===== config.mk =====
export PLATFORM = asap7
export DESIGN_NAME = jt900h_prefetch
export DESIGN_NICKNAME = d
export VERILOG_FILES = /design/src/rtl/jt900h_prefetch.sv
export SDC_FILE = /design/constraint.sdc
export NUM_CORES = 1
export LEC_CHECK = 0
export ABC_AREA = 1
export BUFFER_PORTS_ARGS = -buffer_cell BUFx2_ASAP7_75t_R
export CORE_ASPECT_RATIO = 1.5
export CORE_MARGIN = 0.75
export CORE_UTILIZATION = 55
export CORNER = TC
export DETAILED_ROUTE_END_ITERATION = 16
export GPL_TIMING_DRIVEN = 1
export PLACE_DENSITY = 0.77
export SKIP_CTS_REPAIR_TIMING = 1
export SYNTH_ARGS = -nofsm -noshare
export SYNTH_HDL_FRONTEND = slang
export SYNTH_SLANG_ARGS = --single-unit

===== constraint.sdc =====
# times in ps, capacitances in fF
create_clock -name clk -period 675 [get_ports clk]
set_input_delay 67.5 -clock clk [delete_from_list [all_inputs] [get_ports clk]]
set_output_delay 67.5 -clock clk [all_outputs]
set_load 2 [all_outputs]

===== src/rtl/jt900h_prefetch.sv =====
`default_nettype none
// ============================================================================
//  Module   : jt900h_prefetch
//  Purpose  : JT900H instruction prefetch queue. Fetches 16-bit words into an
//             8-byte queue and presents the four head bytes to the controller.
//  Revision : 1.0 - initial release
// ============================================================================
module jt900h_prefetch #(
  parameter logic [23:0] PC_RST = 24'h000000
) (
  input  logic        clk,
  input  logic        rst,
  input  logic        cen,
  input  logic [1:0]  fetched,
  input  logic        pc_we,
  input  logic [23:0] pc_din,
  output logic [31:0] op,
  output logic        op_ok,
  output logic [23:0] pc,
  output logic [23:0] bus_addr,
  output logic        bus_rd,
  input  logic [15:0] bus_din,
  input  logic        bus_ok
);

  logic [63:0] r_qbuf;
  logic [3:0]  r_cnt;
  logic [22:0] r_faddr;
  logic        r_skip;
  logic [23:0] r_pc;
  logic        r_rd;
  logic        r_op_ok;

  logic        w_take;
  logic [1:0]  w_fet;
  logic [3:0]  w_cnt_mid;
  logic [3:0]  w_app_n;
  logic [15:0] w_app_data;
  logic [63:0] w_shifted;
  logic [63:0] w_ins;
  logic [63:0] w_qbuf_next;
  logic [3:0]  w_cnt_next;

  assign w_take = r_rd & bus_ok;

  // An over-consuming controller is clamped to whatever is actually queued
  assign w_fet      = ({2'b00, fetched} > r_cnt) ? r_cnt[1:0] : fetched;
  assign w_cnt_mid  = r_cnt - {2'b00, w_fet};
  assign w_app_n    = w_take ? (r_skip ? 4'd1 : 4'd2) : 4'd0;
  assign w_app_data = !w_take ? 16'h0000 :
                      r_skip  ? {8'h00, bus_din[15:8]} : bus_din;

  // Bytes past the valid count stay zero, so a plain OR merges the new data
  assign w_shifted   = r_qbuf >> {w_fet, 3'b000};
  assign w_ins       = {48'h0, w_app_data} << {w_cnt_mid, 3'b000};
  assign w_qbuf_next = w_shifted | w_ins;
  assign w_cnt_next  = w_cnt_mid + w_app_n;

  always_ff @(posedge clk) begin
    if (rst) begin
      r_qbuf  <= 64'h0;
      r_cnt   <= 4'd0;
      r_faddr <= PC_RST[23:1];
      r_skip  <= PC_RST[0];
      r_pc    <= PC_RST;
      r_rd    <= 1'b0;
      r_op_ok <= 1'b0;
    end else if (cen) begin
      if (pc_we) begin
        r_qbuf  <= 64'h0;
        r_cnt   <= 4'd0;
        r_faddr <= pc_din[23:1];
        r_skip  <= pc_din[0];
        r_pc    <= pc_din;
        r_rd    <= 1'b0;
        r_op_ok <= 1'b0;
      end else begin
        r_qbuf  <= w_qbuf_next;
        r_cnt   <= w_cnt_next;
        r_pc    <= r_pc + {22'd0, w_fet};
        if (w_take) begin
          r_faddr <= r_faddr + 23'd1;
          r_skip  <= 1'b0;
        end
        // Requesting only while a full word is guaranteed to fit
        r_rd    <= (w_cnt_next <= 4'd6);
        r_op_ok <= (w_cnt_next >= 4'd4);
      end
    end
  end

  always_ff @(posedge clk) begin
    if (!rst && cen && !pc_we) begin
      assert ({2'b00, fetched} <= r_cnt)
        else $error("jt900h_prefetch: fetched=%0d exceeds queued bytes=%0d", fetched, r_cnt);
    end
  end

  assign op       = r_qbuf[31:0];
  assign op_ok    = r_op_ok;
  assign pc       = r_pc;
  assign bus_addr = {r_faddr, 1'b0};
  assign bus_rd   = r_rd;

endmodule
`default_nettype wire


Word level (Yosys, flattened, before mapping)
Index checks and enable logic that the tools add are counted.
{ "word_totals": {"register_bits": 118, "inputBits": 47, "out_inout_bits": 82} }
{ "op_classes": {"addsub": 4, "n_lt_le_gt_ge": 3, "shift": 2, "mux": 14, "bitwise_logic": 2, "n_reduce_logical": 2} }
{ "op_table": {"columns": ["cell", "n"], "rows": [
  ["64-bit 2-to-1 mux", 1],
  ["64-bit OR", 1],
  ["16-bit by 7-bit << shifter with 64-bit output", 1],
  ["64-bit by 5-bit >> shifter with 64-bit output", 1],
  ["23-bit 2-to-1 mux", 2],
  ["16-bit 2-to-1 mux", 2],
  ["24-bit by 2-bit adder with 24-bit output", 1],
  ["24-bit 2-to-1 mux", 1],
  ["23-bit by 1-bit adder with 23-bit output, second input constant", 1],
  ["2-bit 2-to-1 mux", 3],
  ["4-bit by 2-bit adder with 4-bit output", 1],
  ["4-bit by 3-bit >= comparator with 1-bit output, second input constant", 1],
  ["2-bit by 4-bit greater-than comparator with 1-bit output", 1],
  ["4-bit by 3-bit less-or-equal comparator with 1-bit output, second input constant", 1],
  ["1-bit 2-to-1 mux", 4],
  ["4-bit 2-to-1 mux", 1],
  ["4-bit by 2-bit subtractor with 4-bit output", 1],
  ["2-bit AND reduction", 1],
  ["2-bit nonzero test", 1],
  ["1-bit AND", 1]
]} }

Longest topological paths before layout
Gate-level depths: netlist of the first run.
{ "depth": {"word_depth": 6, "depth_mapped": 13, "depth_no_buf": 11} }

Worst setup path after synthesis of the first run
OpenSTA, ideal clock, no wires.
{ "synth_path": {"kind": "reg2reg", "from": "reg r_cnt[2]", "to": "reg r_pc[1], in the netlist pc[1]", "arrival_ps": 320.1, "t_required_ps": 657.8, "slack_ps": 337.7, "path_stages_with_launch": 11, "synth_period_minus_slack_ps": 337.3, "cell_sequence": "DFFHQNx1 BUFx6f NAND2x2 OAI21x1 BUFx2 INVx1 BUFx2 FAx1 OAI22x1 AO21x1 AND2x2"} }
{ "synth_via": {"elab_chain_len": 4} }
{ "synth_rtl": {"columns": ["element", "line_no", "source"], "rows": [
  ["start, declared", "27", "logic [3:0] r_cnt;"],
  ["start signal, assigned", "79", "r_cnt <= w_cnt_next;"],
  ["2-bit by 4-bit greater-than comparator with 1-bit output", "47", "assign w_fet = ({2'b00, fetched} > r_cnt) ? r_cnt[1:0] : fetched;"],
  ["2-bit 2-to-1 mux", "47", null],
  ["24-bit by 2-bit adder with 24-bit output", "80", "r_pc <= r_pc + {22'd0, w_fet};"],
  ["24-bit 2-to-1 mux", "69", "if (pc_we) begin"],
  ["end signal, assigned", "74", "r_pc <= pc_din;"],
  ["end signal, assigned", "80", null],
  ["end, declared", "30", "logic [23:0] r_pc;"]
]} }
No other way between the ends.
A chain may end at the register's enable or synchronous reset.

Final worst setup path of the first run
{ "layout_path": {"from": "reg r_cnt[3]", "to": "reg r_qbuf[31]"} }
{ "layout_via": {"elab_chain_len": 6, "word_cells_on_any_way": 7, "classes_between": "add/sub: 1; order compare: 1; shift: 2; mux: 2; bitwise: 1"} }
{ "layout_rtl": {"columns": ["element", "line_no", "source"], "rows": [
  ["2-bit by 4-bit greater-than comparator with 1-bit output", "47", null],
  ["2-bit 2-to-1 mux", "47", null],
  ["4-bit by 2-bit subtractor with 4-bit output", "48", "assign w_cnt_mid = r_cnt - {2'b00, w_fet};"],
  ["16-bit by 7-bit << shifter with 64-bit output", "55", "assign w_ins = {48'h0, w_app_data} << {w_cnt_mid, 3'b000};"],
  ["64-bit OR *", "56", "assign w_qbuf_next = w_shifted | w_ins;"],
  ["64-bit 2-to-1 mux *", "69", null],
  ["end signal, assigned", "78", "r_qbuf <= w_qbuf_next;"],
  ["end, declared", "26", "logic [63:0] r_qbuf;"]
]} }
Mark *: on every way between the ends. The rest lies on a longest branch, timed or not.

==> results of run 1 <==
-- cells by family (layout without fill, tap and decap cells) --
| group | Yosys count | in the layout | synth area share [%] |
|---|---|---|---|
| and+or+nand+nor | 491 | 491 | 30.4 |
| AOI/OAI and AO/OA | 448 | 448 | 33.4 |
| buffers and inverters | 275 | 325 | 11.3 |
| DFF | 118 | 118 | 23.5 |
| xor gates and xnor gates | 11 | 11 | 1.22 |
| adders and majority gates | 1 | 1 | 0.140 |
| other | 1 | 1 | 0.0299 |
-- metrics by stage --
stage / worst slack [ps] / utilization, %
after floorplan: 338 / -
after global placement: 211 / 57.8
after detailed placement: 207 / 57.8
after CTS: 196 / 59.9
after global routing: 169 / 59.9
final: 187 / 59.9
-- tightest hold or removal path: stages --
cell and delay [ps]:
BUFx2 17, AOI21x1 12, AOI21x1 10
-- cell usage after synthesis --
cell type,n
NAND2x1,162
OAI22x1,1
AND3x1,73
DFFHQNx1,118
AO22x1,11
NOR2x1,148
OR2x2,11
NAND3x2,1
NAND3x1,4
XNOR2x2,3
NAND2x2,4
AOI221x1,1
INVx1,150
NOR3x2,1
BUFx6f,2
TIELOx1,1
AND4x1,3
BUFx5,1
NOR3x1,5
INVx2,4
OA211x2,2
AOI21x1,161
XOR2x2,7
AOI22x1,1
XOR2x1,1
OAI21x1,126
BUFx3,14
BUFx16f,1
AO21x1,112
NOR2x2,3
BUFx2,101
OA21x2,33
INVx3,1
AND2x2,49
FAx1,1
AND3x2,1
BUFx12f,1
OR3x1,26
-- how the worst min path moves through the flow --
stage,start,end,slack [ps],cells after the start
2_1_floorplan,r_faddr[9],r_faddr[9],64,2
3_3_place_gp,r_faddr[17],r_faddr[17],66,2
3_5_place_dp,r_faddr[21],r_faddr[21],67,2
4_1_cts,pc_din[21],r_faddr[20],3,3
5_1_grt,pc_din[22],r_faddr[21],3,3
6_report,pc_din[21],r_faddr[20],8,3
-- power breakdown --
part           internal, mW  leakage, nW  switching [mW]  total [mW]
Clock                 0.152         7.95          0.0941       0.246
Sequential            0.215         26.1         0.00467       0.220
Combinational        0.0283          116          0.0483      0.0768
Total                 0.396          150           0.147       0.543
-- state kept, by name, summed over array words and instances (netlist names) --
| register | flops |
|---|---|
| op_ok | 1 |
| r_cnt | 4 |
| bus_rd | 1 |
| r_qbuf | 64 |
| r_faddr | 23 |
| r_skip | 1 |
| pc | 24 |
-- layout make-up --
cell class	count	area [µm²]	area share, %
clock buffer	24	4.81	3.07
clock inverter	8	0.671	0.428
inverter	155	6.91	4.41
multi-input combinational	951	95.3	60.7
sequential	118	34.4	21.9
tap	146	4.26	2.71
tie	1	0.0437	0.0279
timing repair buffer	138	10.5	6.68
-- routing by layer --
metal | routed length, µm | track usage (%)
M2 | 1090 | 25.4
M3 | 1760 | 29.1
M4 | 239 | 2.90
M5 | 71 | 2.77
M6 | 0 | 0
M7 | 0 | 0
==> summary.md, run 1 <==
| Metric | Value |
|---|---|
| Status | `finished, final reports clean` |
| Port Buffers | `127` |
| Maxcap violations | `0` |
| Num CTS Buffers | `17` |
| Most frequent cells in the layout | `NAND2x1 (162), AOI21x1 (161), INVx1 (148), NOR2x1 (148), BUFx2 (127)` |
| Dpl cell area | `151 µm²` |
| Mapped Cells | `1345` |
| Hold slack | `7.73 ps` |
| CP Buf/Inv Count | `1` |
| Placed wire-length estimate | `2320 µm` |
| Top-area cell type share of the netlist area | `23.5%` |
| Startpoint Class | `register` |
| TNS Setup | `0 ps` |
| Pin count of the biggest net entering global routing | `80` |
| Maximum vdd ir drop | `0.00211 V` |
| Die width | `14.8 µm` |
| RSZ-0062 raised after global routing | `false` |
| Ports | `129` |
| Rows | `73` |
| Final nets | `1430` |
| Non-Filler Instances | `1541` |
| Vias in the first global route | `10600` |
| Final setup fails | `0` |
| Final Hold Fails | `0` |
| CTS max path bufs | `2` |
| Area delta synth->final | `7.31%` |
| Reg2reg setup slack | `187 ps` |
| # H-tree levels | `4` |
| Share of cells above drive strength 1 | `20.9%` |
| Full die area | `318 µm²` |
| Min Tclk post-route | `488 ps` |
| Top post-synthesis cells by area | `DFFHQNx1 (24%), AOI21x1 (13%), OAI21x1 (10%)` |
| RR Startpoint | `r_cnt[3]` |
| Hold Crit Class | `primary input to register` |
| DR WL/cell | `2.05 µm` |
| Synth unique cells | `38` |
| Final ANT Viol Nets | `0` |
| Total wire length | `3160 µm` |
| Tot GR Track Use | `12.5%` |
| GRT overflow | `0` |
| Slew HR | `19.3%` |
| Arrival time worst endpoint | `559 ps` |
| Clock sinks | `118` |
| Syn avg cell area | `0.109 µm²` |
| Endpoint class of the critical path | `register` |
| Lkg Pwr | `150 nW` |
| Number of antenna diodes | `0` |
| Die H | `21.5 µm` |
| Cell Chain, Critical Path | `NAND2x2 -> NOR2x2 -> NAND2x1 -> NAND2x1 -> INVx1 -> AO21x1 -> NAND2x1 -> NOR2x1 -> OAI21x1 -> AOI21x1` |
| Initial core utilization | `55.8%` |
| Max stage delay on crit path | `101 ps` |
| Fin area | `157 µm²` |
| R2R Path End | `r_qbuf[31]` |
| Vias/cell | `7.17` |
| Total power | `0.543 mW` |
| Peak Freq | `2050 MHz` |
| Global placement routability congestion | `0.550` |
| Syn. warnings | `1` |
| Syn_nets | `1393` |
| DRC | `0` |
| Post-synth top area cell | `DFFHQNx1` |
| Number of synthesized register bits | `118` |
| Critical path type | `register to register` |
| Fill cells | `1483` |
| Worst path depth | `10` |
| Worst Path Required | `747 ps` |
| TritonCTS clock tree | `built` |
| Crit-path leading delay family | `simple AND/OR/NAND/NOR gates` |
| Crit path max-delay cell type | `DFFHQNx1` |
| Most numerous cell on the critical path | `NAND2x1` |
| Path depth of the worst reg2reg path | `10` |
| Syn Std Cell Area | `146 µm²` |
| Sequential share of the synthesized area | `23.5%` |
| Core area | `262 µm²` |
| Worst Path Max Fanout | `27` |
| Pwr per Cell Area | `3460 nW/µm²` |
| Post-route clock period utilization | `72.2%` |
| Inst Count DP | `1509` |
| Fin Clk Skew | `5.51 ps` |
| First-pass GRT wire length | `5070 µm` |
| Clock edge transition at the registers on the reported setup and hold paths | `15 ps` |
| Skew-Pair Late Insertion Delay | `85 ps` |
| Commonest non-fill, non-tap cell in the layout | `NAND2x1` |
| CP startpoint | `r_cnt[3]` |
| Fin. max-slew vios | `0` |
| Clock root buffer | `BUFx4` |
| DRT iter0 DRCs | `264` |
| Crit path to | `r_qbuf[31]` |
| Pin slew with the least headroom to its limit | `258 ps` |
| Drt first pass iters | `4` |
| Vias | `11100` |
Note: power is estimated with default switching activity, not from simulation.
==> run 2, diff against run 1 <==
--- a/config.mk
+++ b/config.mk
@@ -9,11 +9,11 @@
 export BUFFER_PORTS_ARGS = -buffer_cell BUFx2_ASAP7_75t_R
 export CORE_ASPECT_RATIO = 1.5
 export CORE_MARGIN = 0.75
-export CORE_UTILIZATION = 55
+export CORE_UTILIZATION = 54
 export CORNER = TC
 export DETAILED_ROUTE_END_ITERATION = 16
 export GPL_TIMING_DRIVEN = 1
-export PLACE_DENSITY = 0.77
+export PLACE_DENSITY = 0.79
 export SKIP_CTS_REPAIR_TIMING = 1
 export SYNTH_ARGS = -nofsm -noshare
 export SYNTH_HDL_FRONTEND = slang
==> constraint.sdc (replaced) <==
# times in ps, capacitances in fF
create_clock -name clk -period 410 [get_ports clk]
set_input_delay 41 -clock clk [delete_from_list [all_inputs] [get_ports clk]]
set_output_delay 41 -clock clk [all_outputs]
set_load 2 [all_outputs]
==> summary.md, run 2 (same netlist as run 1, synthesis figures left out) <==
| Metric | Value |
|---|---|
| Port Buffers | `127 (unchanged)` |
| Clock root buffer | `BUFx4` |
| Min Tclk post-route | `379 ps (-109 ps)` |
| Multi-input gate area | `95.3 µm² (unchanged)` |
| Arrival time worst endpoint | `442 ps (-117 ps)` |
| Worst setup margin | `31.4 ps (-156 ps)` |
| DP Worst Slack | `46.3 ps (-160 ps)` |
| Dpl cell area | `153 µm² (+0.91%)` |
| Number of antenna diodes | `0 (unchanged)` |
| Final ANT Viol Nets | `0 (unchanged)` |
| Endpoint class of the critical path | `register` |
| R2R Path End | `r_qbuf[23]` |
| Final setup fails | `0 (unchanged)` |
| Area delta synth->final | `10.2%` |
| # H-tree levels | `4 (unchanged)` |
| Final Hold Fails | `0 (unchanged)` |
| Reg area | `34.4 µm² (unchanged)` |
| Pin slew with the least headroom to its limit | `326 ps (+68.1 ps)` |
| TNS Setup | `0 ps (unchanged)` |
| Total wire length | `3260 µm (+3.0%)` |
| Status | `finished, violations left` |
| Fin Clk Skew | `5.12 ps (-0.386 ps)` |
| Detail Route M3 WL | `1880 µm (+6.6%)` |
| Pwr per Cell Area | `5840 nW/µm² (+69%)` |
| Inst Count DP | `1522 (+0.86%)` |
| DRT iter0 DRCs | `245 (-7.2%)` |
| Failing checks | `max-slew violations` |
| Tot GR Track Use | `12.3% (-0.25 points)` |
| Hold slack | `10.5 ps (+2.77 ps)` |
| Vias/cell | `7.07 (-1.4%)` |
| Max Used Layer | `M5` |
| TritonCTS clock tree | `built` |
| Initial core utilization | `54.6% (-1.2 points)` |
| Global placement routability congestion | `0.569 (+3.3%)` |
| Hold Path Depth | `5 (+2)` |
| Hold Crit Class | `primary input to register` |
| Skew-Pair Late Insertion Delay | `85 ps (about the same)` |
| Rows | `74 (+1.4%)` |
| Slew HR | `-1.95% (-21 points)` |
| Max reg flops | `64 (unchanged)` |
| Reg2reg setup slack | `31 ps (-156 ps)` |
| Commonest non-fill, non-tap cell in the layout | `NAND2x1` |
| Min-Delay Endpoint | `pc[17]` |
| Startpoint Class | `register` |
| Post-route clock period utilization | `92.4% (+20 points)` |
| CTS max path bufs | `2 (unchanged)` |
| DR WL M4 | `252 µm (+5.4%)` |
| Fin. max-slew vios | `9 (+9)` |
| Vias | `11200 (+1.4%)` |
| Die width | `14.9 µm (+0.82%)` |
| Fin util | `60.2% (+0.27 points)` |
| Peak Freq | `2640 MHz (+29%)` |
| RSZ-0062 raised after global routing | `false` |
| CP startpoint | `r_cnt[0]` |
| DR WL/cell | `2.05 µm (+0.11%)` |
| Worst Path Max Fanout | `17 (-37%)` |
| Pin count of the biggest net entering global routing | `80 (unchanged)` |
| WL M2 | `1040 µm (-5.0%)` |
| Lkg Pwr | `157 nW (+4.2%)` |
| Drt first pass iters | `4 (unchanged)` |
| Die H | `21.7 µm (+0.85%)` |
| Num CTS Buffers | `17 (unchanged)` |
| Full die area | `323 µm² (+1.7%)` |
| Vias in the first global route | `10400 (-1.8%)` |
| GRT overflow | `0 (unchanged)` |
| Maximum vdd ir drop | `0.00272 V (+29%)` |
| Clock sinks | `118 (unchanged)` |
| Final nets | `1472 (+2.9%)` |
| Largest reg by FF count | `r_qbuf` |
| DRC | `0 (unchanged)` |
| First-pass GRT wire length | `5090 µm (+0.30%)` |
| RR Startpoint | `r_cnt[0]` |
| Clock edge transition at the registers on the reported setup and hold paths | `16 ps (about the same)` |
| Worst Path Required | `474 ps (-273 ps)` |
| Path depth of the worst reg2reg path | `12 (+2)` |
| Core area | `268 µm² (+2.2%)` |
| Non-Filler Instances | `1585 (+2.9%)` |
| Hold path startpoint | `pc_din[17]` |
| Fin area | `161 µm² (+2.7%)` |
| Placed wire-length estimate | `2420 µm (+4.6%)` |
| Share of cells above drive strength 1 | `23.2% (+2.3 points)` |
| Total power | `0.940 mW (+73%)` |
| Maxcap violations | `0 (unchanged)` |
| Fill cells | `1462 (-1.4%)` |
| Critical path type | `register to register` |
| Ports | `129 (unchanged)` |
| Most frequent cells in the layout | `NAND2x1 (162), AOI21x1 (161), BUFx2 (157), INVx1 (148), NOR2x1 (148)` |
==> run 2: power by group <==
group          total (mW)  internal (mW)  leakage (nW)  switching [mW]
combinational       0.132         0.0507           122          0.0810
sequential          0.361          0.354          26.1         0.00772
clock               0.446          0.276          8.90           0.170
==> run 2: worst max-delay path, stage by stage, from the launching register on <==
cell,delay [ps]
DFFHQNx1,72
NOR2x1,28
NAND2x2,25
AOI21x1,23
INVx3,15
NAND2x2,25
BUFx3,45
NAND2x1,24
OAI21x1,19
AND2x2,27
AOI21x1,14
OAI21x1,14
AOI21x1,19
==> run 2: final cells by class <==
type                    count  area share (%)
clock buffers              24            3.21
clock inverters             8           0.525
inverters                 155            4.29
multi-input cells         951            59.2
flip-flops and latches    118            21.4
well taps                 148            2.68
tie cells                   1          0.0272
repair buffers            180            8.73
==> run 2: worst max-delay path by stage <==
stage	endpoint	depth (start not counted)
2_1_floorplan	pc[1]	10
3_3_place_gp	r_qbuf[29]	12
3_5_place_dp	r_qbuf[29]	12
4_1_cts	r_qbuf[7]	12
5_1_grt	r_qbuf[7]	12
6_report	r_qbuf[23]	12
==> run 2: layer usage <==
layer,vias up,GRT usage (%)
M1,4503,-
M2,6011,22.9
M3,616,30.0
M4,81,2.61
M5,0,3.30
M6,0,0
M7,-,0
==> run 3, diff against run 2 <==
--- a/config.mk
+++ b/config.mk
@@ -6,15 +6,17 @@
 export NUM_CORES = 1
 export LEC_CHECK = 0
 export ABC_AREA = 1
+export ABC_CLOCK_PERIOD_IN_PS = 429
 export BUFFER_PORTS_ARGS = -buffer_cell BUFx2_ASAP7_75t_R
 export CORE_ASPECT_RATIO = 1.5
 export CORE_MARGIN = 0.75
-export CORE_UTILIZATION = 54
+export CORE_UTILIZATION = 55
 export CORNER = TC
 export DETAILED_ROUTE_END_ITERATION = 16
 export GPL_TIMING_DRIVEN = 1
-export PLACE_DENSITY = 0.79
+export PLACE_DENSITY = 0.77
 export SKIP_CTS_REPAIR_TIMING = 1
+export SLEW_MARGIN = 20
 export SYNTH_ARGS = -nofsm -noshare
 export SYNTH_HDL_FRONTEND = slang
 export SYNTH_SLANG_ARGS = --single-unit
==> constraint.sdc (replaced) <==
# times in ps, capacitances in fF
create_clock -name clk -period 429 [get_ports clk]
set_input_delay 42.9 -clock clk [delete_from_list [all_inputs] [get_ports clk]]
set_output_delay 42.9 -clock clk [all_outputs]
set_load 2 [all_outputs]
==> summary.md, run 3 (same netlist as run 1, synthesis figures left out) <==
| Metric | Value |
|---|---|
| Status | `finished, final reports clean` |
| Worst setup margin | `15.7 ps (-15.7 ps)` |
| Internal Power | `0.622 mW (-8.6%)` |
| DP Worst Slack | `31.3 ps (-15.0 ps)` |
| R2R Path End | `r_qbuf[10]` |
| TNS Setup | `0 ps (unchanged)` |
| Total power | `0.840 mW (-11%)` |
| Final nets | `1468 (-0.27%)` |
| Min-Delay Endpoint | `r_faddr[1]` |
| Full die area | `318 µm² (-1.7%)` |
| Hold Path Depth | `3 (-2)` |
| Hold Crit Class | `primary input to register` |
| Switching pwr | `0.217 mW (-16%)` |
| TritonCTS clock tree | `built` |
| Initial core utilization | `55.8% (+1.2 points)` |
| Pin slew with the least headroom to its limit | `294 ps (-31.9 ps)` |
| Number of antenna diodes | `0 (unchanged)` |
| Fill cells | `1459 (-0.21%)` |
| Vias | `11300 (+1.1%)` |
| Clock sinks | `118 (unchanged)` |
| Arrival time worst endpoint | `482 ps (+40 ps)` |
| DR WL/cell | `2.06 µm (about the same)` |
| Post-route clock period utilization | `96.3% (+4.0 points)` |
| DRT iter0 DRCs | `285 (+16%)` |
| Total wire length | `3240 µm (-0.52%)` |
| GRT overflow | `0 (unchanged)` |
| Worst Path Max Fanout | `17 (unchanged)` |
| Pwr per Cell Area | `5260 nW/µm² (-9.8%)` |
| Worst Path Required | `498 ps (+24 ps)` |
| Min Tclk post-route | `413 ps (+34.7 ps)` |
| First-pass GRT wire length | `5120 µm (+0.71%)` |
| RSZ-0062 raised after global routing | `false` |
| RR Startpoint | `r_cnt[2]` |
| Clock root buffer | `BUFx4` |
| Sequential share of power | `41.3% (+2.8 points)` |
| Skew-Pair Late Insertion Delay | `84 ps (about the same)` |
| Startpoint Class | `register` |
| Commonest non-fill, non-tap cell in the layout | `NAND2x1` |
| Fin Clk Skew | `4.52 ps (-0.597 ps)` |
| Slew HR | `8.02% (+10 points)` |
| Share of cells above drive strength 1 | `22.9% (-0.38 points)` |
| Vias/cell | `7.19 (+1.7%)` |
| Global placement routability congestion | `0.556 (-2.3%)` |
| Non-Filler Instances | `1576 (-0.57%)` |
| Area delta synth->final | `9.17%` |
| Final setup fails | `0 (unchanged)` |
| Fin. max-slew vios | `0 (-9)` |
| Pin count of the biggest net entering global routing | `80 (unchanged)` |
| Maximum vdd ir drop | `0.00220 V (-19%)` |
| Clock Power Share | `43.7% (-3.8 points)` |
| Core area | `262 µm² (-2.1%)` |
| Maxcap violations | `0 (unchanged)` |
| Die H | `21.5 µm (-0.85%)` |
| Hold path startpoint | `pc_we` |
| Largest reg by FF count | `r_qbuf` |
| Max reg flops | `64 (unchanged)` |
| Final Hold Fails | `0 (unchanged)` |
| Path depth of the worst reg2reg path | `9 (-3)` |
| Most frequent cells in the layout | `NAND2x1 (162), AOI21x1 (161), BUFx2 (159), INVx1 (148), NOR2x1 (148)` |
| Endpoint class of the critical path | `register` |
| Ports | `129 (unchanged)` |
| Reg2reg setup slack | `16 ps (-16 ps)` |
| Drt first pass iters | `4 (unchanged)` |
| DRC | `0 (unchanged)` |
| Tot GR Track Use | `12.7% (+0.44 points)` |
| Combinational power share | `15.0% (+1.0 points)` |
| Peak Freq | `2420 MHz (-8.4%)` |
| Fin area | `160 µm² (-0.91%)` |
| Critical path type | `register to register` |
| Final ANT Viol Nets | `0 (unchanged)` |
| # H-tree levels | `4 (unchanged)` |
| Vias in the first global route | `10400 (+0.029%)` |
| Dpl cell area | `152 µm² (-0.29%)` |
| CTS max path bufs | `2 (unchanged)` |
| Clock edge transition at the registers on the reported setup and hold paths | `14 ps (-2 ps)` |
| Die width | `14.8 µm (-0.82%)` |
| Lkg Pwr | `154 nW (-1.7%)` |
| Num CTS Buffers | `17 (unchanged)` |
| Port Buffers | `127 (unchanged)` |
| Rows | `73 (-1.4%)` |
| Sw frac | `25.9% (-1.7 points)` |
| Placed wire-length estimate | `2370 µm (-2.1%)` |
| Inst Count DP | `1517 (-0.33%)` |
-- run 3: metrics by stage --
stage | hold slack [ps] | util, %
floorplan | 52.7 | -
global placement | 66.3 | 58.2
detailed placement | 66.7 | 58.2
CTS | -18.8 | 60.1
global route | 1.21 | 60.9
finish | 5.25 | 60.9
-- run 3: worst max-delay path: stages (launching register included) --
cell      delay, ps
DFFHQNx1         76
NAND2x2          27
NOR2x2           25
AOI21x1          23
OAI21x1          45
INVx2            67
NOR2x1           66
AND3x1           34
OAI21x1          14
AOI21x1          14
-- run 3: final cells by class --
cell class	count	area, µm²	area share (%)
Multi-Input combinational cell	951	95.3	59.7
Tap cell	146	4.26	2.67
Clock buffer	29	5.07	3.18
Sequential cell	118	34.4	21.6
Timing Repair Buffer	176	13.6	8.52
Tie cell	1	0.0437	0.0274
Inverter	155	6.91	4.33
-- run 3: how the worst max path moves through the flow --
stage,slack (ps),start,endpoint
floorplan,92,r_cnt[2],pc[1]
global placement,35,r_cnt[2],r_qbuf[8]
detailed placement,31,r_cnt[2],r_qbuf[9]
CTS,23,r_cnt[2],r_qbuf[10]
global route,4,r_cnt[2],r_qbuf[9]
finish,16,r_cnt[2],r_qbuf[10]
-- run 3: routing by layer --
| metal | track usage, % | vias to the layer above | part of all wire (%) | wire length, µm |
|---|---|---|---|---|
| M7 | 0 | - | 0 | 0 |
| M6 | 0 | 0 | 0 | 0 |
| M1 | - | 4492 | - | - |
| M3 | 29.8 | 643 | 57 | 1840 |
| M4 | 2.82 | 82 | 8.0 | 258 |
| M5 | 3.30 | 0 | 2.5 | 80 |
| M2 | 25.1 | 6115 | 33 | 1060 |
-- run 3: power by group through the flow --
stage | Clock [mW] | Combinational (mW) | Sequential [mW]
6_report | 0.367 | 0.126 | 0.347
3_5_place_dp | 0 | 0.121 | 0.356
2_1_floorplan | 0 | 0.0982 | 0.355
4_1_cts | 0.370 | 0.122 | 0.346
5_1_grt | 0.381 | 0.132 | 0.347
3_3_place_gp | 0 | 0.121 | 0.356
